The PDK used here is IHP SG13G2 with a modified .lib file: the timing, capacitance and power values were changed, while the .lef, .gds and wire RC files are unchanged. All results below are for the modified .lib, and differ from what the original PDK gives.

==> src/rtl/adc_ok_reader_pkg.sv <==
// rtl/adc_ok_reader_pkg.sv - shared types and constants for the ADC reader
package adc_ok_reader_pkg;

  localparam int SAMPLE_BITS    = 16;
  localparam int DEF_SCLK_DIV   = 2;
  localparam int DEF_FIFO_DEPTH = 8;

  typedef enum logic [2:0] {
    ST_IDLE     = 3'd0,
    ST_CS_SETUP = 3'd1,
    ST_SHIFT    = 3'd2,
    ST_CS_HOLD  = 3'd3,
    ST_PUSH_HI  = 3'd4,
    ST_PUSH_LO  = 3'd5
  } reader_state_e;

  function automatic logic [7:0] sample_byte(input logic [15:0] s, input logic hi);
    return hi ? s[15:8] : s[7:0];
  endfunction

endpackage

==> src/rtl/adc_ok_reader_if.sv <==
// rtl/adc_ok_reader_if.sv - host pipe-out byte interface
interface adc_ok_reader_if;

  logic [7:0] dout;
  logic       dout_valid;
  logic       dout_rd;

  modport master (
    output dout,
    output dout_valid,
    input  dout_rd
  );

  modport slave (
    input  dout,
    input  dout_valid,
    output dout_rd
  );

endinterface

==> src/rtl/byte_fifo_fwft.sv <==
// rtl/byte_fifo_fwft.sv - first-word-fall-through byte FIFO, power-of-two depth
module byte_fifo_fwft #(
  parameter int DEPTH = 8,
  parameter int AW    = $clog2(DEPTH)
) (
  input  logic        clk,
  input  logic        rst,
  input  logic        wr_en,
  input  logic [7:0]  wr_data,
  input  logic        rd_en,
  output logic [7:0]  rd_data,
  output logic        empty,
  output logic [AW:0] count
);

  localparam logic [AW:0] FULL = (AW+1)'(DEPTH);

  logic [7:0]    mem [DEPTH];
  logic [AW-1:0] wr_ptr;
  logic [AW-1:0] rd_ptr;
  logic          do_wr;
  logic          do_rd;

  assign empty   = (count == '0);
  assign rd_data = mem[rd_ptr];
  assign do_rd   = rd_en && !empty;
  // A write into a full FIFO is accepted only when a pop frees the slot in the same cycle
  assign do_wr   = wr_en && ((count != FULL) || do_rd);

  always_ff @(posedge clk) begin
    if (do_wr) begin
      mem[wr_ptr] <= wr_data;
    end
  end

  always_ff @(posedge clk) begin
    if (!rst) begin
      wr_ptr <= '0;
      rd_ptr <= '0;
      count  <= '0;
    end else begin
      if (do_wr) begin
        wr_ptr <= wr_ptr + 1'b1;
      end
      if (do_rd) begin
        rd_ptr <= rd_ptr + 1'b1;
      end
      case ({do_wr, do_rd})
        2'b10:   count <= count + 1'b1;
        2'b01:   count <= count - 1'b1;
        default: count <= count;
      endcase
    end
  end

endmodule

==> src/rtl/adc_ok_reader.sv <==
// rtl/adc_ok_reader.sv - serial ADC conversion reader feeding a byte FIFO
module adc_ok_reader #(
  parameter int SCLK_DIV    = adc_ok_reader_pkg::DEF_SCLK_DIV,
  parameter int SAMPLE_BITS = adc_ok_reader_pkg::SAMPLE_BITS,
  parameter int FIFO_DEPTH  = adc_ok_reader_pkg::DEF_FIFO_DEPTH
) (
  input  logic            clk,
  input  logic            rst,
  input  logic            read_trig,
  input  logic            adc_dout,
  output logic            adc_cs,
  output logic            adc_sclk,
  adc_ok_reader_if.master pipe,
  output logic            busy,
  output logic            ack_data,
  output logic            overflow
);

  import adc_ok_reader_pkg::*;

  localparam int CNT_W  = $clog2(FIFO_DEPTH) + 1;
  localparam int HALF_W = $clog2(2 * SAMPLE_BITS);

  localparam logic [2:0] IDLE     = ST_IDLE;
  localparam logic [2:0] CS_SETUP = ST_CS_SETUP;
  localparam logic [2:0] SHIFT    = ST_SHIFT;
  localparam logic [2:0] CS_HOLD  = ST_CS_HOLD;
  localparam logic [2:0] PUSH_HI  = ST_PUSH_HI;
  localparam logic [2:0] PUSH_LO  = ST_PUSH_LO;

  localparam logic [7:0]        DIV_LAST  = 8'(SCLK_DIV - 1);
  localparam logic [HALF_W-1:0] HALF_LAST = HALF_W'(2 * SAMPLE_BITS - 1);
  // Highest occupancy that still leaves room for both bytes of a sample
  localparam logic [CNT_W-1:0]  PAIR_FIT  = CNT_W'(FIFO_DEPTH - 2);

  logic [2:0]             state;
  logic [7:0]             div_cnt;
  logic [HALF_W-1:0]      half_cnt;
  logic [SAMPLE_BITS-1:0] sample;

  logic                   fifo_wr;
  logic [7:0]             fifo_wdata;
  logic                   fifo_empty;
  logic [CNT_W-1:0]       fifo_count;

  assign busy       = (state != IDLE);
  assign ack_data   = (state == PUSH_LO);
  assign fifo_wr    = (state == PUSH_HI) || (state == PUSH_LO);
  assign fifo_wdata = sample_byte(16'(sample), state == PUSH_HI);

  always_ff @(posedge clk) begin
    if (!rst) begin
      state    <= IDLE;
      adc_cs   <= 1'b1;
      adc_sclk <= 1'b0;
      div_cnt  <= '0;
      half_cnt <= '0;
      sample   <= '0;
      overflow <= 1'b0;
    end else begin
      case (state)
        IDLE: begin
          if (read_trig) begin
            state  <= CS_SETUP;
            adc_cs <= 1'b0;
          end
        end
        CS_SETUP: begin
          state    <= SHIFT;
          adc_sclk <= 1'b0;
          div_cnt  <= '0;
          half_cnt <= '0;
        end
        SHIFT: begin
          if (div_cnt == DIV_LAST) begin
            div_cnt  <= '0;
            adc_sclk <= ~adc_sclk;
            half_cnt <= half_cnt + 1'b1;
            // Capture on the edge where sclk rises; the ADC changes data on the falling edge
            if (!adc_sclk) begin
              sample <= {sample[SAMPLE_BITS-2:0], adc_dout};
            end
            if (half_cnt == HALF_LAST) begin
              state  <= CS_HOLD;
              adc_cs <= 1'b1;
            end
          end else begin
            div_cnt <= div_cnt + 8'd1;
          end
        end
        CS_HOLD: begin
          if (fifo_count <= PAIR_FIT) begin
            state <= PUSH_HI;
          end else begin
            overflow <= 1'b1;
            state    <= IDLE;
          end
        end
        PUSH_HI: state <= PUSH_LO;
        PUSH_LO: state <= IDLE;
        default: state <= IDLE;
      endcase
    end
  end

  byte_fifo_fwft #(
    .DEPTH(FIFO_DEPTH)
  ) u_fifo (
    .clk     (clk),
    .rst     (rst),
    .wr_en   (fifo_wr),
    .wr_data (fifo_wdata),
    .rd_en   (pipe.dout_rd),
    .rd_data (pipe.dout),
    .empty   (fifo_empty),
    .count   (fifo_count)
  );

  assign pipe.dout_valid = !fifo_empty;

endmodule
==> src/flat_wrapper.sv <==
// flat-port wrapper written by rule: the top's interface ports become plain ports
module adc_ok_reader_flat import adc_ok_reader_pkg::*;
#(
  parameter int SCLK_DIV    = adc_ok_reader_pkg::DEF_SCLK_DIV,
  parameter int SAMPLE_BITS = adc_ok_reader_pkg::SAMPLE_BITS,
  parameter int FIFO_DEPTH  = adc_ok_reader_pkg::DEF_FIFO_DEPTH
)
  (clk, rst, read_trig, adc_dout, adc_cs, adc_sclk, busy, ack_data, overflow, pipe_dout, pipe_dout_valid, pipe_dout_rd);
  adc_ok_reader_if pipe_i ();
  input  logic clk;
  input  logic rst;
  input  logic read_trig;
  input  logic adc_dout;
  output logic adc_cs;
  output logic adc_sclk;
  output logic busy;
  output logic ack_data;
  output logic overflow;
  output wire logic [$bits(pipe_i.dout)-1:0] pipe_dout;
  output wire logic [$bits(pipe_i.dout_valid)-1:0] pipe_dout_valid;
  input wire logic [$bits(pipe_i.dout_rd)-1:0] pipe_dout_rd;
  assign pipe_dout = pipe_i.dout;
  assign pipe_dout_valid = pipe_i.dout_valid;
  assign pipe_i.dout_rd = pipe_dout_rd;
  adc_ok_reader #(.SCLK_DIV(SCLK_DIV), .SAMPLE_BITS(SAMPLE_BITS), .FIFO_DEPTH(FIFO_DEPTH)) u_core (.clk(clk), .rst(rst), .read_trig(read_trig), .adc_dout(adc_dout), .adc_cs(adc_cs), .adc_sclk(adc_sclk), .pipe(pipe_i), .busy(busy), .ack_data(ack_data), .overflow(overflow));
endmodule
==> config.mk <==
export PLATFORM = ihp-sg13g2
export DESIGN_NAME = adc_ok_reader_flat
export DESIGN_NICKNAME = d
export VERILOG_FILES = /design/src/rtl/adc_ok_reader_pkg.sv /design/src/rtl/adc_ok_reader_if.sv /design/src/rtl/byte_fifo_fwft.sv /design/src/rtl/adc_ok_reader.sv /design/src/flat_wrapper.sv
export SDC_FILE = /design/constraint.sdc
export NUM_CORES = 1
export LEC_CHECK = 0
export BUFFER_PORTS_ARGS = -buffer_cell sg13g2_buf_4
export CAP_MARGIN = 5
export CORE_MARGIN = 35
export CORE_UTILIZATION = 45
export CTS_BUF_LIST = sg13g2_buf_8
export DETAILED_ROUTE_END_ITERATION = 6
export LIB_FILES = /design/modified/sg13g2_stdcell_typ_1p20V_25C.lib
export PLACE_DENSITY = 0.69
export SKIP_LAST_GASP = 1
export SYNTH_ARGS = -nofsm -noshare
export SYNTH_HDL_FRONTEND = slang
export SYNTH_SLANG_ARGS = --single-unit
==> constraint.sdc <==
create_clock -name clk -period 1.6 [get_ports clk]
set_input_delay 0.32 -clock clk [delete_from_list [all_inputs] [get_ports clk]]
set_output_delay 0.32 -clock clk [all_outputs]
set_load 0.1 [all_outputs]
==> ihp-sg13g2_excerpts/config.mk <==
# Some lines of ihp-sg13g2/config.mk
# A value set with ?= is a default, which the design's own settings replace.
export DONT_USE_CELLS += \
sg13g2_lgcp_1 \
sg13g2_sighold \
sg13g2_slgcp_1 \
sg13g2_dfrbp_2
export IO_PLACER_V ?= Metal2
export IO_PLACER_H ?= Metal3
export MIN_ROUTING_LAYER    ?= Metal2
export MAX_ROUTING_LAYER    ?= Metal5
==> ihp-sg13g2_excerpts/tech.lef <==
# Some lines of ihp-sg13g2/lef/sg13g2_tech.lef
LAYER Metal2
  TYPE ROUTING ;
  DIRECTION VERTICAL ;
  PITCH 0.48 ;
  WIDTH 0.20 ;
END Metal2
LAYER Metal3
  TYPE ROUTING ;
  DIRECTION HORIZONTAL ;
  PITCH 0.42 ;
  WIDTH 0.20 ;
END Metal3
LAYER Metal4
  TYPE ROUTING ;
  DIRECTION VERTICAL ;
  PITCH 0.48 ;
  WIDTH 0.20 ;
END Metal4
LAYER Metal5
  TYPE ROUTING ;
  DIRECTION HORIZONTAL ;
  PITCH 0.42 ;
  WIDTH 0.20 ;
END Metal5
# Some lines of ihp-sg13g2/lef/sg13g2_stdcell.lef
SITE CoreSite
  CLASS CORE ;
  SIZE 0.48 BY 3.78 ;
END CoreSite
==> ihp-sg13g2_excerpts/setRC.tcl <==
# Some lines of ihp-sg13g2/setRC.tcl
# kohm/um and pF/um, for estimates until the routed wires are extracted.
set_layer_rc -layer Metal2 -resistance 2.53519E-03 -capacitance 1.69121E-04
set_layer_rc -layer Metal3 -resistance 1.54329E-03 -capacitance 1.82832E-04
set_layer_rc -layer Metal4 -resistance 6.31424E-04 -capacitance 1.66454E-04
set_layer_rc -layer Metal5 -resistance 6.84051E-04 -capacitance 8.57431E-05
set_wire_rc -signal -resistance 2.07259E-03 -capacitance 1.73072E-04
set_wire_rc -clock -resistance 2.48603E-03 -capacitance 1.44812E-04
==> ihp-sg13g2_excerpts/modified/cells.lib <==
/* modified .lib (not the original values) */
/* Excerpt of the modified library that the flow read. It holds, for a selection of cell families,
   the type with the most instances after synthesis (run 1). Some cells of the worst setup path
   after layout (run 1) are included. Delay tables are given for some arcs of that path, cut to the
   rows and columns near its slews and loads. Of an arc's conditions, only those that set its delay
   on the path are kept. The other tables are samples, cut to their first index points. Other cells,
   attributes and tables are omitted. */
/* /design/modified/sg13g2_stdcell_typ_1p20V_25C.lib (modified) */
library (sg13g2_stdcell_typ_1p20V_25C) {
  delay_model : table_lookup;
  capacitive_load_unit (1,pf);
  leakage_power_unit : "1pW";
  time_unit : "1ns";
  voltage_unit : "1V";
  nom_voltage : 1.2;
  power_lut_template (POWER_7x7ds1) {
    variable_1 : input_transition_time;
    variable_2 : total_output_net_capacitance;
  }
  lu_table_template (TIMING_DELAY_7x7ds1) {
    variable_1 : input_net_transition;
    variable_2 : total_output_net_capacitance;
  }
  power_lut_template (passive_POWER_7x1ds1) {
    variable_1 : input_transition_time;
  }
  cell (sg13g2_a21oi_1) {
    area : 9.072;
    cell_leakage_power : 117.911;
    pin (Y) {
      direction : "output";
      function : "!((A1*A2)+B1)";
      max_capacitance : 0.3;
      timing () {
        related_pin : "A1";
        timing_sense : negative_unate;
        timing_type : combinational;
        cell_rise (TIMING_DELAY_7x7ds1) {
          index_1 ("0.0186, 0.0966");
          index_2 ("0.001, 0.0234, 0.039");
          values ( \
            "0.0342444, 0.130453, 0.196177", \
            "0.0530329, 0.154148, 0.220182" \
          );
        }
      }
    }
    pin (A1) {
      direction : "input";
      capacitance : 0.00397837;
      rise_capacitance : 0.00394141;
      fall_capacitance : 0.00401533;
    }
    pin (A2) {
      direction : "input";
      capacitance : 0.00402533;
      rise_capacitance : 0.00408648;
      fall_capacitance : 0.00396417;
    }
    pin (B1) {
      direction : "input";
      capacitance : 0.00379934;
      rise_capacitance : 0.00389242;
      fall_capacitance : 0.00370628;
    }
  }
  cell (sg13g2_and2_1) {
    area : 9.072;
    cell_leakage_power : 181.645;
    pin (X) {
      direction : "output";
      function : "(A*B)";
      max_capacitance : 0.3;
      timing () {
        related_pin : "A";
        timing_sense : positive_unate;
        timing_type : combinational;
        cell_rise (TIMING_DELAY_7x7ds1) {
          index_1 ("0.0186, 0.0966, 0.174");
          index_2 ("0.001, 0.0234");
          values ( \
            "0.0636456, 0.129679", \
            "0.0945477, 0.161515", \
            "0.114827, 0.182587" \
          );
        }
      }
    }
    pin (A) {
      direction : "input";
      capacitance : 0.00333075;
      rise_capacitance : 0.00333312;
      fall_capacitance : 0.00332837;
    }
    pin (B) {
      direction : "input";
      capacitance : 0.00332232;
      rise_capacitance : 0.00339224;
      fall_capacitance : 0.00325239;
    }
  }
  cell (sg13g2_buf_2) {
    area : 9.072;
    cell_leakage_power : 190.622;
    pin (X) {
      direction : "output";
      function : "A";
      max_capacitance : 0.6;
      timing () {
        related_pin : "A";
        timing_sense : positive_unate;
        timing_type : combinational;
        cell_rise (TIMING_DELAY_7x7ds1) {
          index_1 ("0.0186, 0.0966");
          index_2 ("0.078, 0.1296, 0.216");
          values ( \
            "0.161469, 0.229822, 0.344199", \
            "0.198018, 0.266324, 0.380481" \
          );
        }
      }
    }
    pin (A) {
      direction : "input";
      capacitance : 0.00254068;
      rise_capacitance : 0.00258311;
      fall_capacitance : 0.00249825;
    }
  }
  cell (sg13g2_buf_4) {
    area : 14.5152;
    pin (X) {
      direction : "output";
      function : "A";
      max_capacitance : 1.2;
      timing () {
        related_pin : "A";
        timing_sense : positive_unate;
        timing_type : combinational;
        cell_fall (TIMING_DELAY_7x7ds1) {
          index_1 ("0.0186, 0.0966");
          index_2 ("0.0936, 0.156");
          values ( \
            "0.120314, 0.153956", \
            "0.156802, 0.190594" \
          );
        }
      }
    }
    pin (A) {
      direction : "input";
      capacitance : 0.00359109;
      rise_capacitance : 0.00374342;
      fall_capacitance : 0.00343876;
    }
  }
  cell (sg13g2_dfrbpq_1) {
    area : 48.9888;
    cell_leakage_power : 699.407;
    pin (Q) {
      direction : "output";
      function : "IQ";
      max_capacitance : 0.3;
      timing () {
        related_pin : "CLK";
        timing_sense : non_unate;
        timing_type : rising_edge;
        cell_rise (TIMING_DELAY_7x7ds1) {
          index_1 ("0.0186, 0.0966, 0.174");
          index_2 ("0.001, 0.0234, 0.039");
          values ( \
            "0.15006, 0.212694, 0.254277", \
            "0.186128, 0.249314, 0.291009", \
            "0.21077, 0.27384, 0.315524" \
          );
        }
      }
    }
    pin (CLK) {
      direction : "input";
      capacitance : 0.00285277;
      rise_capacitance : 0.00305843;
      fall_capacitance : 0.00261283;
      internal_power () {
        rise_power (passive_POWER_7x1ds1) {
          index_1 ("0.0186, 0.0966");
          values ( \
            "0.0119305, 0.0115133" \
          );
        }
      }
    }
    pin (D) {
      direction : "input";
      capacitance : 0.00146221;
      rise_capacitance : 0.00145182;
      fall_capacitance : 0.00147261;
    }
    pin (RESET_B) {
      direction : "input";
      capacitance : 0.00523926;
      rise_capacitance : 0.00524949;
      fall_capacitance : 0.00523073;
    }
    ff (IQ,IQN) {
      clear : "RESET_B'";
      clocked_on : "CLK";
      next_state : "D";
    }
  }
  cell (sg13g2_inv_1) {
    area : 5.4432;
    cell_leakage_power : 93.8748;
    pin (Y) {
      direction : "output";
      function : "!(A)";
      max_capacitance : 0.3;
      timing () {
        related_pin : "A";
        timing_sense : negative_unate;
        timing_type : combinational;
        cell_rise (TIMING_DELAY_7x7ds1) {
          index_1 ("0.0186, 0.0966");
          index_2 ("0.001, 0.0234, 0.039");
          values ( \
            "0.0152179, 0.0628237, 0.0948214", \
            "0.0294767, 0.0942605, 0.127533" \
          );
        }
      }
    }
    pin (A) {
      direction : "input";
      capacitance : 0.00344094;
      rise_capacitance : 0.00350304;
      fall_capacitance : 0.00337885;
    }
  }
  cell (sg13g2_mux2_1) {
    area : 18.144;
    cell_leakage_power : 349.801;
    pin (X) {
      direction : "output";
      function : "(!S*A0)+(S*A1)";
      max_capacitance : 0.3;
      timing () {
        related_pin : "A1";
        timing_sense : positive_unate;
        timing_type : combinational;
        cell_fall (TIMING_DELAY_7x7ds1) {
          index_1 ("0.0186, 0.0966");
          index_2 ("0.001, 0.0234");
          values ( \
            "0.0882641, 0.156309", \
            "0.117094, 0.186038" \
          );
        }
      }
      internal_power () {
        related_pin : "S";
        rise_power (POWER_7x7ds1) {
          index_1 ("0.0186, 0.0966, 0.174");
          index_2 ("0.001, 0.0234");
          values ( \
            "0.0087137, 0.00907908", \
            "0.00862601, 0.00897286", \
            "0.00859606, 0.00887494" \
          );
        }
      }
    }
    pin (A0) {
      direction : "input";
      capacitance : 0.00322544;
      rise_capacitance : 0.00327469;
      fall_capacitance : 0.00317617;
    }
    pin (A1) {
      direction : "input";
      capacitance : 0.00334615;
      rise_capacitance : 0.0033952;
      fall_capacitance : 0.00329709;
    }
    pin (S) {
      direction : "input";
      capacitance : 0.00585836;
      rise_capacitance : 0.00591204;
      fall_capacitance : 0.00580467;
    }
  }
  cell (sg13g2_mux4_1) {
    area : 38.1024;
    pin (X) {
      direction : "output";
      function : "(A0*(!S0*!S1))+(A1*(S0*!S1))+(A2*(!S0*S1))+(A3*(S0*S1))";
      max_capacitance : 0.3;
      timing () {
        related_pin : "S0";
        timing_sense : negative_unate;
        timing_type : combinational;
        when : "(A2 * !A3 * S1)";
        cell_fall (TIMING_DELAY_7x7ds1) {
          index_1 ("0.0966, 0.174, 0.3294");
          index_2 ("0.001, 0.0234");
          values ( \
            "0.213329, 0.28686", \
            "0.236313, 0.309764", \
            "0.270132, 0.343409" \
          );
        }
      }
    }
    pin (A0) {
      direction : "input";
      capacitance : 0.00322758;
      rise_capacitance : 0.00327802;
      fall_capacitance : 0.00317715;
    }
    pin (A1) {
      direction : "input";
      capacitance : 0.0032013;
      rise_capacitance : 0.00324864;
      fall_capacitance : 0.00315397;
    }
    pin (A2) {
      direction : "input";
      capacitance : 0.00322602;
      rise_capacitance : 0.00327445;
      fall_capacitance : 0.00317759;
    }
    pin (A3) {
      direction : "input";
      capacitance : 0.00329766;
      rise_capacitance : 0.00334473;
      fall_capacitance : 0.00325058;
    }
    pin (S0) {
      direction : "input";
      capacitance : 0.00956858;
      rise_capacitance : 0.0114036;
      fall_capacitance : 0.0077336;
    }
    pin (S1) {
      direction : "input";
      capacitance : 0.00582094;
      rise_capacitance : 0.00588503;
      fall_capacitance : 0.00575685;
    }
  }
  cell (sg13g2_nand3_1) {
    area : 9.072;
    cell_leakage_power : 59.2857;
    pin (Y) {
      direction : "output";
      function : "!(A*B*C)";
      max_capacitance : 0.3;
      timing () {
        related_pin : "A";
        timing_sense : negative_unate;
        timing_type : combinational;
        cell_rise (TIMING_DELAY_7x7ds1) {
          index_1 ("0.0186, 0.0966, 0.174");
          index_2 ("0.001, 0.0234");
          values ( \
            "0.0197263, 0.0688281", \
            "0.0379565, 0.101923", \
            "0.0470027, 0.128223" \
          );
        }
      }
    }
    pin (A) {
      direction : "input";
      capacitance : 0.00339813;
      rise_capacitance : 0.00344057;
      fall_capacitance : 0.00335568;
    }
    pin (B) {
      direction : "input";
      capacitance : 0.0035512;
      rise_capacitance : 0.00367559;
      fall_capacitance : 0.0034268;
    }
    pin (C) {
      direction : "input";
      capacitance : 0.00351542;
      rise_capacitance : 0.00365829;
      fall_capacitance : 0.00337255;
    }
  }
  cell (sg13g2_nor2_1) {
    area : 7.2576;
    cell_leakage_power : 121.898;
    pin (Y) {
      direction : "output";
      function : "!(A+B)";
      max_capacitance : 0.3;
      timing () {
        related_pin : "A";
        timing_sense : negative_unate;
        timing_type : combinational;
        cell_rise (TIMING_DELAY_7x7ds1) {
          index_1 ("0.0186, 0.0966");
          index_2 ("0.001, 0.0234");
          values ( \
            "0.0503375, 0.2075", \
            "0.0787327, 0.244848" \
          );
        }
      }
    }
    pin (A) {
      direction : "input";
      capacitance : 0.00346638;
      rise_capacitance : 0.00343389;
      fall_capacitance : 0.00349887;
    }
    pin (B) {
      direction : "input";
      capacitance : 0.00332773;
      rise_capacitance : 0.00341176;
      fall_capacitance : 0.00324369;
    }
  }
  cell (sg13g2_o21ai_1) {
    area : 9.072;
    cell_leakage_power : 103.845;
    pin (Y) {
      direction : "output";
      function : "!((A1+A2)*B1)";
      max_capacitance : 0.3;
      timing () {
        related_pin : "A1";
        timing_sense : negative_unate;
        timing_type : combinational;
        cell_rise (TIMING_DELAY_7x7ds1) {
          index_1 ("0.0186, 0.0966, 0.174");
          index_2 ("0.001, 0.0234, 0.039");
          values ( \
            "0.090236, 0.301896, 0.446828", \
            "0.12872, 0.345643, 0.490957", \
            "0.153743, 0.383083, 0.528929" \
          );
        }
      }
      internal_power () {
        related_pin : "B1";
        rise_power (POWER_7x7ds1) {
          index_1 ("0.0186, 0.0966, 0.174");
          index_2 ("0.001, 0.0234, 0.039");
          values ( \
            "0.00208863, 0.002722, 0.0027126", \
            "0.00189948, 0.00243091, 0.00247898", \
            "0.00208235, 0.00225251, 0.00242068" \
          );
        }
      }
    }
    pin (A1) {
      direction : "input";
      capacitance : 0.00495618;
      rise_capacitance : 0.00509234;
      fall_capacitance : 0.00482001;
    }
    pin (A2) {
      direction : "input";
      capacitance : 0.00491068;
      rise_capacitance : 0.00518548;
      fall_capacitance : 0.00463588;
    }
    pin (B1) {
      direction : "input";
      capacitance : 0.00471816;
      rise_capacitance : 0.00485044;
      fall_capacitance : 0.00458587;
    }
  }
  cell (sg13g2_or4_1) {
    area : 14.5152;
    cell_leakage_power : 151.413;
    pin (X) {
      direction : "output";
      function : "(A+B+C+D)";
      max_capacitance : 0.3;
      timing () {
        related_pin : "A";
        timing_sense : positive_unate;
        timing_type : combinational;
        cell_rise (TIMING_DELAY_7x7ds1) {
          index_1 ("0.0186, 0.0966, 0.174");
          index_2 ("0.001, 0.0234");
          values ( \
            "0.051338, 0.104265", \
            "0.0840788, 0.13689", \
            "0.106703, 0.160453" \
          );
        }
      }
    }
    pin (A) {
      direction : "input";
      capacitance : 0.00263961;
      rise_capacitance : 0.00265304;
      fall_capacitance : 0.00262617;
    }
    pin (B) {
      direction : "input";
      capacitance : 0.00254709;
      rise_capacitance : 0.0025829;
      fall_capacitance : 0.0025113;
    }
    pin (C) {
      direction : "input";
      capacitance : 0.00251368;
      rise_capacitance : 0.00256568;
      fall_capacitance : 0.00246169;
    }
    pin (D) {
      direction : "input";
      capacitance : 0.00242994;
      rise_capacitance : 0.0025363;
      fall_capacitance : 0.00232357;
    }
  }
  cell (sg13g2_tiehi) {
    area : 7.2576;
    cell_leakage_power : 54.5821;
    pin (L_HI) {
      direction : "output";
      function : "1";
    }
  }
  cell (sg13g2_xnor2_1) {
    area : 14.5152;
    cell_leakage_power : 196.715;
    pin (Y) {
      direction : "output";
      function : "!(A^B)";
      max_capacitance : 0.3;
      timing () {
        related_pin : "A";
        timing_sense : non_unate;
        timing_type : combinational;
        cell_rise (TIMING_DELAY_7x7ds1) {
          index_1 ("0.0186, 0.0966, 0.174");
          index_2 ("0.001, 0.0234");
          values ( \
            "0.0522203, 0.178958", \
            "0.0786603, 0.20984", \
            "0.0950853, 0.236512" \
          );
        }
      }
    }
    pin (A) {
      direction : "input";
      capacitance : 0.00612775;
      rise_capacitance : 0.00616393;
      fall_capacitance : 0.00609157;
    }
    pin (B) {
      direction : "input";
      capacitance : 0.00554626;
      rise_capacitance : 0.00556947;
      fall_capacitance : 0.00552304;
    }
  }
}
(results with the modified .lib)
* Use of the excerpt's cells after synthesis (run 1)
** Cells by type
- dfrbpq_1 :: number 112, total area 5486.7 µm²
- mux2_1 :: number 88, total area 1596.7 µm²
- nor2_1 :: number 35, total area 254.0 µm²
- o21ai_1 :: number 29, total area 263.1 µm²
- a21oi_1 :: number 27, total area 244.9 µm²
- buf_2 :: number 27, total area 244.9 µm²
- nand3_1 :: number 27, total area 244.9 µm²
- mux4_1 :: number 16, total area 609.6 µm²
- inv_1 :: number 13, total area 70.8 µm²
- buf_4 :: number 7, total area 101.6 µm²
- and2_1 :: number 7, total area 63.5 µm²
- xnor2_1 :: number 6, total area 87.1 µm²
- or4_1 :: number 5, total area 72.6 µm²
- tiehi :: number 1, total area 7.3 µm²
- other types (18) :: number 92, total area 967.0 µm²
- total :: number 492, total area 10314.8 µm²

* Cell delays on the worst setup path of the routed design (run 1)
With extracted wires. A load is pins plus wire; the timer also models wire resistance, so a delay can differ from the table's value at that load.
** Start of the path
- Path kind :: register -> output
- Clock arrival at the launching flip-flop :: 0.2160 ns
** Arcs
- dfrbpq_1 :: timing arc CLK -> Q, edges rise -> rise, wire delay to the input 0.0000 ns, slew at the input 0.0310 ns, fanout 3, load capacitance 0.0224 pF, arc delay 0.2154 ns
- buf_2 :: timing arc A -> X, edges rise -> rise, wire delay to the input 0.0002 ns, slew at the input 0.0938 ns, fanout 8, load capacitance 0.1113 pF, arc delay 0.2395 ns
- mux4_1 :: timing arc S0 -> X, edges rise -> fall, wire delay to the input 0.0025 ns, slew at the input 0.2200 ns, fanout 1, load capacitance 0.0059 pF, arc delay 0.2623 ns
- mux2_1 :: timing arc A1 -> X, edges fall -> fall, wire delay to the input 0.0001 ns, slew at the input 0.0442 ns, fanout 1, load capacitance 0.0053 pF, arc delay 0.1107 ns
- buf_4 :: timing arc A -> X, edges fall -> fall, wire delay to the input 0.0001 ns, slew at the input 0.0372 ns, fanout 1, load capacitance 0.1088 pF, arc delay 0.1346 ns
** At the end point
- Arrival time :: 1.1852 ns
- Data required time :: 1.2800 ns
- Path slack :: 0.0948 ns

(results with the modified .lib)
==> metrics.yaml, run 1 <==
post-route-min-period_ns: 1.505
initial_utilization_pct: 46.28
max_stage_delay_ns: 0.26
p_leak_nw: 721.2
fin_crit_sh_pct: 94.07
drv_cap: 0
seqCellArea_um2: 5487
layout-drive-gt1-share_pct: 7.962
cts_tree: "built"
nNetsFinal: 635
design_power_total_mw: 5.848
synth_cell_types: 32
wl_per_cell_um: 25.70
cts.repair.resized: 0
tightestPinTransition_ns: 0.4354
htree_levels: 4
place_inst: 611
violations: "max-fanout violations"
powerDensity_nw_per_um2: 503.9
hp-class: "input port to flop"
syn_to_final_growth_pct: 12.51
path_buf_inv: 2
ys_warn_count: 1
num-fill-cells: 1214
reg2reg_from: "u_core.state[1]"
wl_metal3_mm: 6.971
path_class: "flop to primary output"
syn_inst: 492
antenna_found_initial: 0
synth.cell_area_um2: 10310
cts_root_buf: "buf_8"
endpoint_kind: "primary output"
crit_path_cell_trace: "buf_2, mux4_1, mux2_1, buf_4"
crit_slowest_cell: "mux4_1"
clock_skew_ns: 0.002928
overflow: 0
fp.dieW_um: 221.4
dieArea_um2: 49020
diodes: 0
wirelength_mm: 16.14
maxSlewHeadroom_pct: 82.64
grt_pass1_vias: 3981
hold_viol: 0
crit_arrival_ns: 1.19
seq_area_frac_synth_pct: 53.19
route.detailed.drc: 0
cp-start-kind: "flop"
wl_metal4_um: 421
avgSynthCellArea_um2: 20.97
fin_cells: 628
yosys_register_bits: 112
vias: 3806
ios: 19
hpwl_mm: 12.15
setup_viol: 0
drtIter0Drc: 186
cts_buffer_depth: 2
vias_per_cell: 6.061
worstHoldStart: "rst"
taps: 0
cts_num_sinks: 112
grt_max_degree: 17
postCtsSetupBuffers: 0
num_rows: 39
fmax_mhz: 664.4
cp.required_ns: 1.28
numPortBuffers: 18
place.gp.congestion: 0.4820
core_area_um2: 22290
grt_use_total_pct: 4.507
outcome: "finished, violations left"
cts_buffers: 17
fin_setup_tns_ns: 0
hold_buffers: 0
clk_latency_ns: 0.22
dr.pass1.iters: 4
antenna_left: 0
clk_pin_slew_ns: 0.03
rsz0062_at_grt: "no"
slew_violations: 0
crit_family: "buffers and inverters"
die_y_um: 221.4
wl_metal2_mm: 8.749
crit_fanout: 8
multi_input_area_um2: 4191
drv_fanout: 1
grt_pass1_wl_mm: 25.69
final_cell_mix: "dfrbpq_1 (112), tiehi (112), mux2_1 (88), buf_1 (36), nor2_1 (34)"
max-vdd-ir-drop_mv: 10.87
==> cell usage after synthesis (all sizes together) <==
| master | count | share of area, % |
|---|---|---|
| o21ai | 29 | 2.6 |
| dfrbpq | 112 | 53 |
| a221oi | 2 | 0.28 |
| or2 | 2 | 0.18 |
| nor3 | 9 | 0.86 |
| a21o | 2 | 0.25 |
| mux2 | 88 | 15 |
| or3 | 2 | 0.25 |
| nor4 | 14 | 1.7 |
| and2 | 7 | 0.62 |
| buf | 57 | 5.5 |
| nand2 | 8 | 0.56 |
| a22oi | 2 | 0.21 |
| nand3 | 27 | 2.4 |
| nand3b | 2 | 0.25 |
| mux4 | 16 | 5.9 |
| nor2b | 1 | 0.088 |
| nor2 | 35 | 2.5 |
| nand2b | 10 | 0.88 |
| inv | 13 | 0.69 |
| a21oi | 27 | 2.4 |
| nand4 | 8 | 0.84 |
| or4 | 5 | 0.70 |
| xor2 | 5 | 0.70 |
| tiehi | 1 | 0.070 |
| and3 | 2 | 0.25 |
| xnor2 | 6 | 0.84 |
==> metrics by stage <==
step	utilization (%)	setup WS (ns)	hold slack [ns]	cell area, µm²
after floorplan	-	0.1406	0.2546	11120
after global placement	50.26	0.2374	0.2673	11200
after detailed placement	50.26	0.1908	0.2789	11200
after CTS	52.06	0.05938	0.2392	11600
after global routing	52.06	0.02078	0.2358	11600
final	52.06	0.09483	0.2605	11600
==> path summary, 6_finish.rpt <==
path                                                end  slack, ns  depth (start not counted)
worst max-delay path                       pipe_dout[1]       0.09                          4
worst min-delay path                      u_core.adc_cs       0.26                          2
worst max register to register  u_core.u_fifo.mem[3][4]       0.18                          5
worst min register to register          u_core.overflow       0.28                          2
==> final cells by class <==
| class | count | area share (%) |
|---|---|---|
| inverters | 13 | 0.6098 |
| clock buffers | 17 | 3.455 |
| flip-flops and latches | 112 | 47.28 |
| tie cells | 112 | 7.004 |
| repair buffers | 65 | 5.535 |
| multi-input cells | 309 | 36.12 |
==> metal layers <==
| metal | track usage, % | vias to the layer above | share of wire [%] |
|---|---|---|---|
| Metal1 | - | 2005 | - |
| Metal5 | 0 | - | 0 |
| Metal4 | 0.06211 | 0 | 2.6 |
| Metal2 | 11.19 | 1728 | 54 |
| Metal3 | 7.188 | 73 | 43 |
==> state kept, by name (all words and copies together), names as in the netlist, named ones only <==
signal                count
u_core.u_fifo.wr_ptr      3
u_core.u_fifo.count       4
u_core.u_fifo.mem        64
u_core.div_cnt            8
u_core.sample            16
u_core.overflow           1
u_core.adc_sclk           1
u_core.adc_cs             1
u_core.state              3
u_core.half_cnt           5
u_core.u_fifo.rd_ptr      3
==> cells by family after synthesis <==
group | Yosys count | share of synthesized area (%)
buffers and inverters | 70 | 6.139
AO/OA/AOI/OAI | 62 | 5.663
XOR/XNOR | 11 | 1.548
AND/OR/NAND/NOR | 132 | 12.00
flip-flops | 112 | 53.19
multiplexers | 104 | 21.39
other | 1 | 0.07036
==> where the power goes <==
group / total (mW) / internal [mW] / switching [mW]
clock: 1.33 / 0.690 / 0.641
combinational: 0.344 / 0.106 / 0.238
sequential: 4.17 / 4.15 / 0.0247
total: 5.85 / 4.94 / 0.903
Note: power is estimated with default switching activity, not from simulation.
==> run 2, diff against run 1 <==
==> constraint.sdc (replaced) <==
create_clock -name clk -period 1.6 [get_ports clk]
set_input_delay 0.08 -clock clk [delete_from_list [all_inputs] [get_ports clk]]
set_output_delay 0.08 -clock clk [all_outputs]
set_load 0.1 [all_outputs]
(results with the modified .lib)
==> run 2 against run 1 <==
Compared with the run above: the flow still finishes with violations (max-fanout violations); sequential share of layout area decreased by 0.10 points; maximum frequency increased by 7.8%; non-clock buffer count increased by 1; hold slack got worse by 0.25 ns; first-iteration DRC count decreased by 15%; clock-buffer cell count unchanged; cell area increased by 0.22%; utilization increased by 0.11 points; critical path depth increased by 2; sequential power about the same; critical path type is now flop to flop; largest power group unchanged.
==> metrics.yaml, run 2 (synthesized netlist as in run 1, its figures left out) <==
drv_cap: 0
crit_arrival_ns: 1.50
fin_setup_tns_ns: 0
numPortBuffers: 18
setup_viol: 0
drtIter0Drc: 159
largest_reg_flops: 64
power.switching_uw: 891.0
dr.pass1.iters: 5
seqPwrFrac_pct: 71.5
num_rows: 39
clk_latency_ns: 0.22
powerDensity_nw_per_um2: 501.6
p_int_mw: 4.942
nNetsFinal: 636
taps: 0
outcome: "finished, violations left"
antenna_left: 0
setup_ws_ns: 0.2032
num-fill-cells: 1181
grt_use_metal2_pct: 10.84
dieArea_um2: 49020
grt_pass1_vias: 3936
vias: 3659
place.gp.congestion: 0.4793
maxSlewHeadroom_pct: 74.16
max-vdd-ir-drop_mv: 5.875
initial_utilization_pct: 46.28
core_area_um2: 22290
dp_slack_ns: 0.1784
grt.busiest_layer: "Metal2"
grt_pass1_wl_mm: 24.67
hold_buffers: 1
tightestPinTransition_ns: 0.6478
swShare_pct: 15.27
cts_root_buf: "buf_8"
use_metal3_pct: 6.694
clk_pin_slew_ns: 0.03
post-route-min-period_ns: 1.397
cts.repair.resized: 0
violations: "max-fanout violations"
diodes: 0
route.detailed.drc: 0
drv_fanout: 1
path_class: "flop to flop"
die_y_um: 221.4
wirelength_mm: 15.36
cts_num_sinks: 112
hold_viol: 0
layout-drive-gt1-share_pct: 7.631
overflow: 0
cts_buffers: 17
final_cell_mix: "dfrbpq_1 (112), tiehi (112), mux2_1 (88), buf_1 (37), nor2_1 (35)"
reg_top3: "u_core.u_fifo.mem x64, u_core.sample x16, u_core.div_cnt x8"
cts_buffer_depth: 2
design_power_total_mw: 5.834
cts_tree: "built"
fin_crit_sh_pct: 87.30
hpwl_mm: 11.58
clock_skew_ns: 0.003044
fp.dieW_um: 221.4
combPwrFrac_pct: 5.9
p_leak_nw: 727.3
postCtsSetupBuffers: 0
fmax_mhz: 715.9
grtUsagemetal4_pct: 0
cp-start-kind: "flop"
regMostFlops: "u_core.u_fifo.mem"
slew_violations: 0
htree_levels: 4
hp-class: "input port to flop"
ios: 19
rsz0062_at_grt: "no"
syn_to_final_growth_pct: 12.75
wl_per_cell_um: 24.42
grt_max_degree: 17
crit_fanout: 8
grt_use_total_pct: 4.279
endpoint_kind: "flop"
antenna_found_initial: 0
vias_per_cell: 5.817
clkPwrFrac_pct: 22.6
cp.required_ns: 1.70
==> run 2: cell count changes in the layout (fill, tap and decap cells not counted) <==
cell,delta
buf_2,-2
buf_1,+1
buf_8,+1
dlygate4sd3_1,+1
nor2_1,+1
nor2_2,-1
==> run 2: power groups by stage <==
stage	clock, mW	sequential (mW)	combinational, mW
after floorplan	0	4.21	0.277
after global placement	0	4.21	0.337
after detailed placement	0	4.21	0.339
after CTS	1.36	4.17	0.342
after global routing	1.45	4.17	0.373
final	1.32	4.17	0.345
==> run 2: layer usage <==
metal,share of wire [%],routed length (µm),up-vias
Metal1,-,-,2013
Metal2,56,8612,1614
Metal3,43,6602,32
Metal4,0.94,144,0
Metal5,0,0,-
==> run 2: area by class of cell <==
type / count / area, µm² / share of cell area [%]
Inverter: 13 / 70.76 / 0.6084
Clock buffer: 17 / 401.0 / 3.448
Tie cell: 112 / 812.9 / 6.989
Sequential cell: 112 / 5487 / 47.18
Timing Repair Buffer: 66 / 671.3 / 5.772
Multi-Input combinational cell: 309 / 4188 / 36.01
==> run 2: worst paths after layout <==
check	end	slack, ns	start	cells past startpoint
max	u_core.u_fifo.mem[0][1]	0.20	u_core.state[1]	6
min	u_core.sample[0]	0.01	adc_dout	3
max reg2reg	u_core.u_fifo.mem[0][1]	0.20	u_core.state[1]	6
min reg2reg	u_core.half_cnt[4]	0.28	u_core.half_cnt[4]	2
==> run 2: metrics by stage <==
step           cell area [µm²]  cells  utilization (%)  hold WS [ns]
6_report                 11630    629            52.18       0.01311
5_1_grt                  11630    629            52.18      0.003335
4_1_cts                  11630    629            52.18     0.0009609
3_5_place_dp             11210    611            50.31        0.2286
3_3_place_gp             11210    611            50.31        0.2308
2_1_floorplan            11120    603                -        0.1695
==> run 2: worst max-delay path, stage by stage (launching register included) <==
cell      delay (ns)
dfrbpq_1        0.18
nand2b_1        0.08
buf_1           0.13
buf_1           0.15
nor4_1          0.20
buf_1           0.33
mux2_1          0.21
==> run 3, diff against run 2 <==
Settings changed: SYNTH_HIERARCHICAL from default to 1.
(results with the modified .lib)
==> run 3 against run 2 <==
Compared with the run above: sequential share of layout area rose by 0.36 points; largest cell class unchanged; worst setup slack got worse by 0.060 ns; non-clock buffer count fell by 15; highest routed layer unchanged; the run still ends with max-fanout violations unresolved; power fell by 3.0%; clock-buffer cell count did not move; utilization rose by 1.7 points; clock skew rose by 0.0025 ns; largest power group unchanged; critical endpoint is now u_core/u_fifo/mem[6][3].
==> metrics.yaml, run 3 <==
wl_per_cell_um: 24.91
clock_skew_ns: 0.005520
worstRegToRegCells: 6
reg2reg_from: "u_core/state[2]"
drv_fanout: 1
ios: 19
setup_viol: 0
slew_violations: 0
max_stage_delay_ns: 0.26
grt_max_degree: 17
largest_reg_flops: 64
crit_arrival_ns: 1.56
crit_family: "simple AND/OR/NAND/NOR gates"
drtIter0Drc: 119
core_area_um2: 21440
num_rows: 38
taps: 0
use_metal3_pct: 6.762
synth_top_area_share_pct: 54.37
vias: 3461
tightestPinTransition_ns: 0.5187
syn_to_final_growth_pct: 14.38
holdWs_ns: 0.1002
cts_num_sinks: 112
synth.cell_area_um2: 10090
layout-drive-gt1-share_pct: 9.866
fin_crit_sh_pct: 91.02
fmax_mhz: 686.6
grt_use_total_pct: 4.200
dr.pass1.iters: 4
nNetsFinal: 605
num-fill-cells: 1155
dp_slack_ns: 0.03636
grt_pass1_vias: 3708
post-route-min-period_ns: 1.456
rsz0062_at_grt: "no"
cts_tree: "built"
grt_use_metal2_pct: 10.40
initial_utilization_pct: 47.06
ys_warn_count: 5
vias_per_cell: 5.788
synth_cell_types: 35
route.detailed.drc: 0
hpwl_mm: 11.02
setup_ws_ns: 0.1436
seqPwrFrac_pct: 72.8
reg2reg_to: "u_core/u_fifo/mem[6][3]"
fp.dieW_um: 219.8
cp.required_ns: 1.71
swShare_pct: 14.15
violations: "max-fanout violations"
final_cell_mix: "dfrbpq_1 (112), tiehi (112), mux2_1 (95), nor2_1 (26)"
outcome: "finished, violations left"
hold_viol: 0
antenna_left: 0
avgSynthCellArea_um2: 22.28
drv_cap: 0
design_power_total_mw: 5.657
maxSlewHeadroom_pct: 79.31
synth_flop_cell: "dfrbpq_1"
cts_buffers: 17
seq_area_frac_synth_pct: 54.37
htree_levels: 4
regMostFlops: "u_core/u_fifo/mem"
clk_latency_ns: 0.22
grt.busiest_layer: "Metal2"
grt_pass1_wl_mm: 23.69
yosysMostFrequentCell: "dfrbpq_1"
reg_top3: "u_core/u_fifo/mem x64, u_core/sample x16, u_core/div_cnt x8"
wl_metal3_mm: 6.518
place.gp.congestion: 0.4719
final_util_pct: 53.83
crit_fanout: 8
combPwrFrac_pct: 3.7
wirelength_mm: 14.90
synthTopCellsByArea: "dfrbpq_1 (54%), mux2_1 (17%), mux4_1 (6.0%), and2_1 (2.1%), buf_1 (1.9%)"
reg2reg_slack_ns: 0.14
endpoint_kind: "flop"
diodes: 0
worstSetupPathDepth: 6
hold_depth: 3
path_class: "flop to flop"
cts_buffer_depth: 2
numPortBuffers: 18
cts_root_buf: "buf_8"
antenna_found_initial: 0
power.switching_uw: 800.3
dieArea_um2: 48290
hold_end: "u_core/sample[0]"
clk_pin_slew_ns: 0.03
netlist.top_cell.by_area: "dfrbpq_1"
crit_path_cell_trace: "nor2b_1, buf_1, nand2_1, nor4_2, buf_2, mux2_1"
overflow: 0
max-vdd-ir-drop_mv: 5.345
cp-start-kind: "flop"
p_leak_nw: 679.0
clkPwrFrac_pct: 23.5
hp-class: "input port to flop"
wl_metal2_mm: 8.241
yosys_register_bits: 112
yosys-top-cells-count: "dfrbpq_1 (112), mux2_1 (95), buf_1 (27)"
syn_inst: 453
worstHoldStart: "adc_dout"
wl_metal4_um: 138
die_y_um: 219.8
crit_slowest_cell: "nor2b_1"
grtUsagemetal4_pct: 0
fin_setup_tns_ns: 0
p_int_mw: 4.856
path_buf_inv: 2
powerDensity_nw_per_um2: 490.0
## run 3: cell types whose count changed after synthesis, moves of 6 or more
cell	previous run	this run
mux2_2	0	6
buf_4	7	1
nor4_1	12	4
buf_1	20	27
nand2b_1	10	4
mux2_1	88	95
and2_1	7	23
o21ai_1	29	13
buf_2	27	3
nor2b_1	1	9
nand3_1	27	12
a21oi_1	27	18
nor2_1	35	26
## run 3: layout make-up
type	count	area, µm²	share of cell area [%]
Sequential cell	112	5487	47.53
Multi-Input combinational cell	291	4206	36.44
Tie cell	112	812.9	7.042
Timing Repair Buffer	51	555.2	4.810
Clock buffer	17	401.0	3.474
Inverter	15	81.65	0.7073
## run 3: cell families after synthesis
| family | synth area share (%) |
|---|---|
| DFF | 54.37 |
| other | 0.1438 |
| and+or+nand+nor | 12.57 |
| muxes | 24.31 |
| buffers and inverters | 3.848 |
| xor gates and xnor gates | 1.438 |
| AOI/OAI and AO/OA | 3.326 |
## run 3: routing by layer
metal | share of wire [%] | up-vias
Metal5 | 0 | -
Metal4 | 0.93 | 0
Metal3 | 44 | 38
Metal2 | 55 | 1525
Metal1 | - | 1898
## run 3: worst max path at each step
stage | start | slack [ns] | to
finish | u_core/state[2] | 0.14 | u_core/u_fifo/mem[6][3]
global placement | u_core/state[2] | 0.09 | u_core/u_fifo/mem[7][6]
detailed placement | u_core/state[2] | 0.04 | u_core/u_fifo/mem[7][0]
CTS | u_core/state[2] | 0.02 | u_core/u_fifo/mem[7][7]
floorplan | u_core/state[1] | 0.12 | u_core/u_fifo/mem[2][0]
global route | u_core/state[2] | 0.01 | u_core/u_fifo/mem[6][3]
## run 3: per-stage QoR
stage,instance area (µm²),std cells
global placement,11080,578
detailed placement,11080,578
floorplan,10890,563
CTS,11480,595
global route,11540,598
finish,11540,598
## run 3: worst min-delay path, cell delays in order
cell and delay [ns]:
buf_4 0.05, and2_1 0.06, mux2_1 0.09
## run 3: power by group through the flow
stage / registers [mW] / clock network [mW] / logic (mW)
after floorplan: 4.16 / 0 / 0.155
after global routing: 4.12 / 1.47 / 0.228
after global placement: 4.16 / 0 / 0.199
after CTS: 4.12 / 1.37 / 0.201
after detailed placement: 4.16 / 0 / 0.201
final: 4.12 / 1.33 / 0.207
## run 3: timing repair
item / 4_1_cts / 5_1_grt
setup buffers: 0 / 2
hold buffers: 0 / 1
resized for setup: 0 / 1
setup endpoints to repair: 0 / 18
hold endpoints to repair: 0 / 1
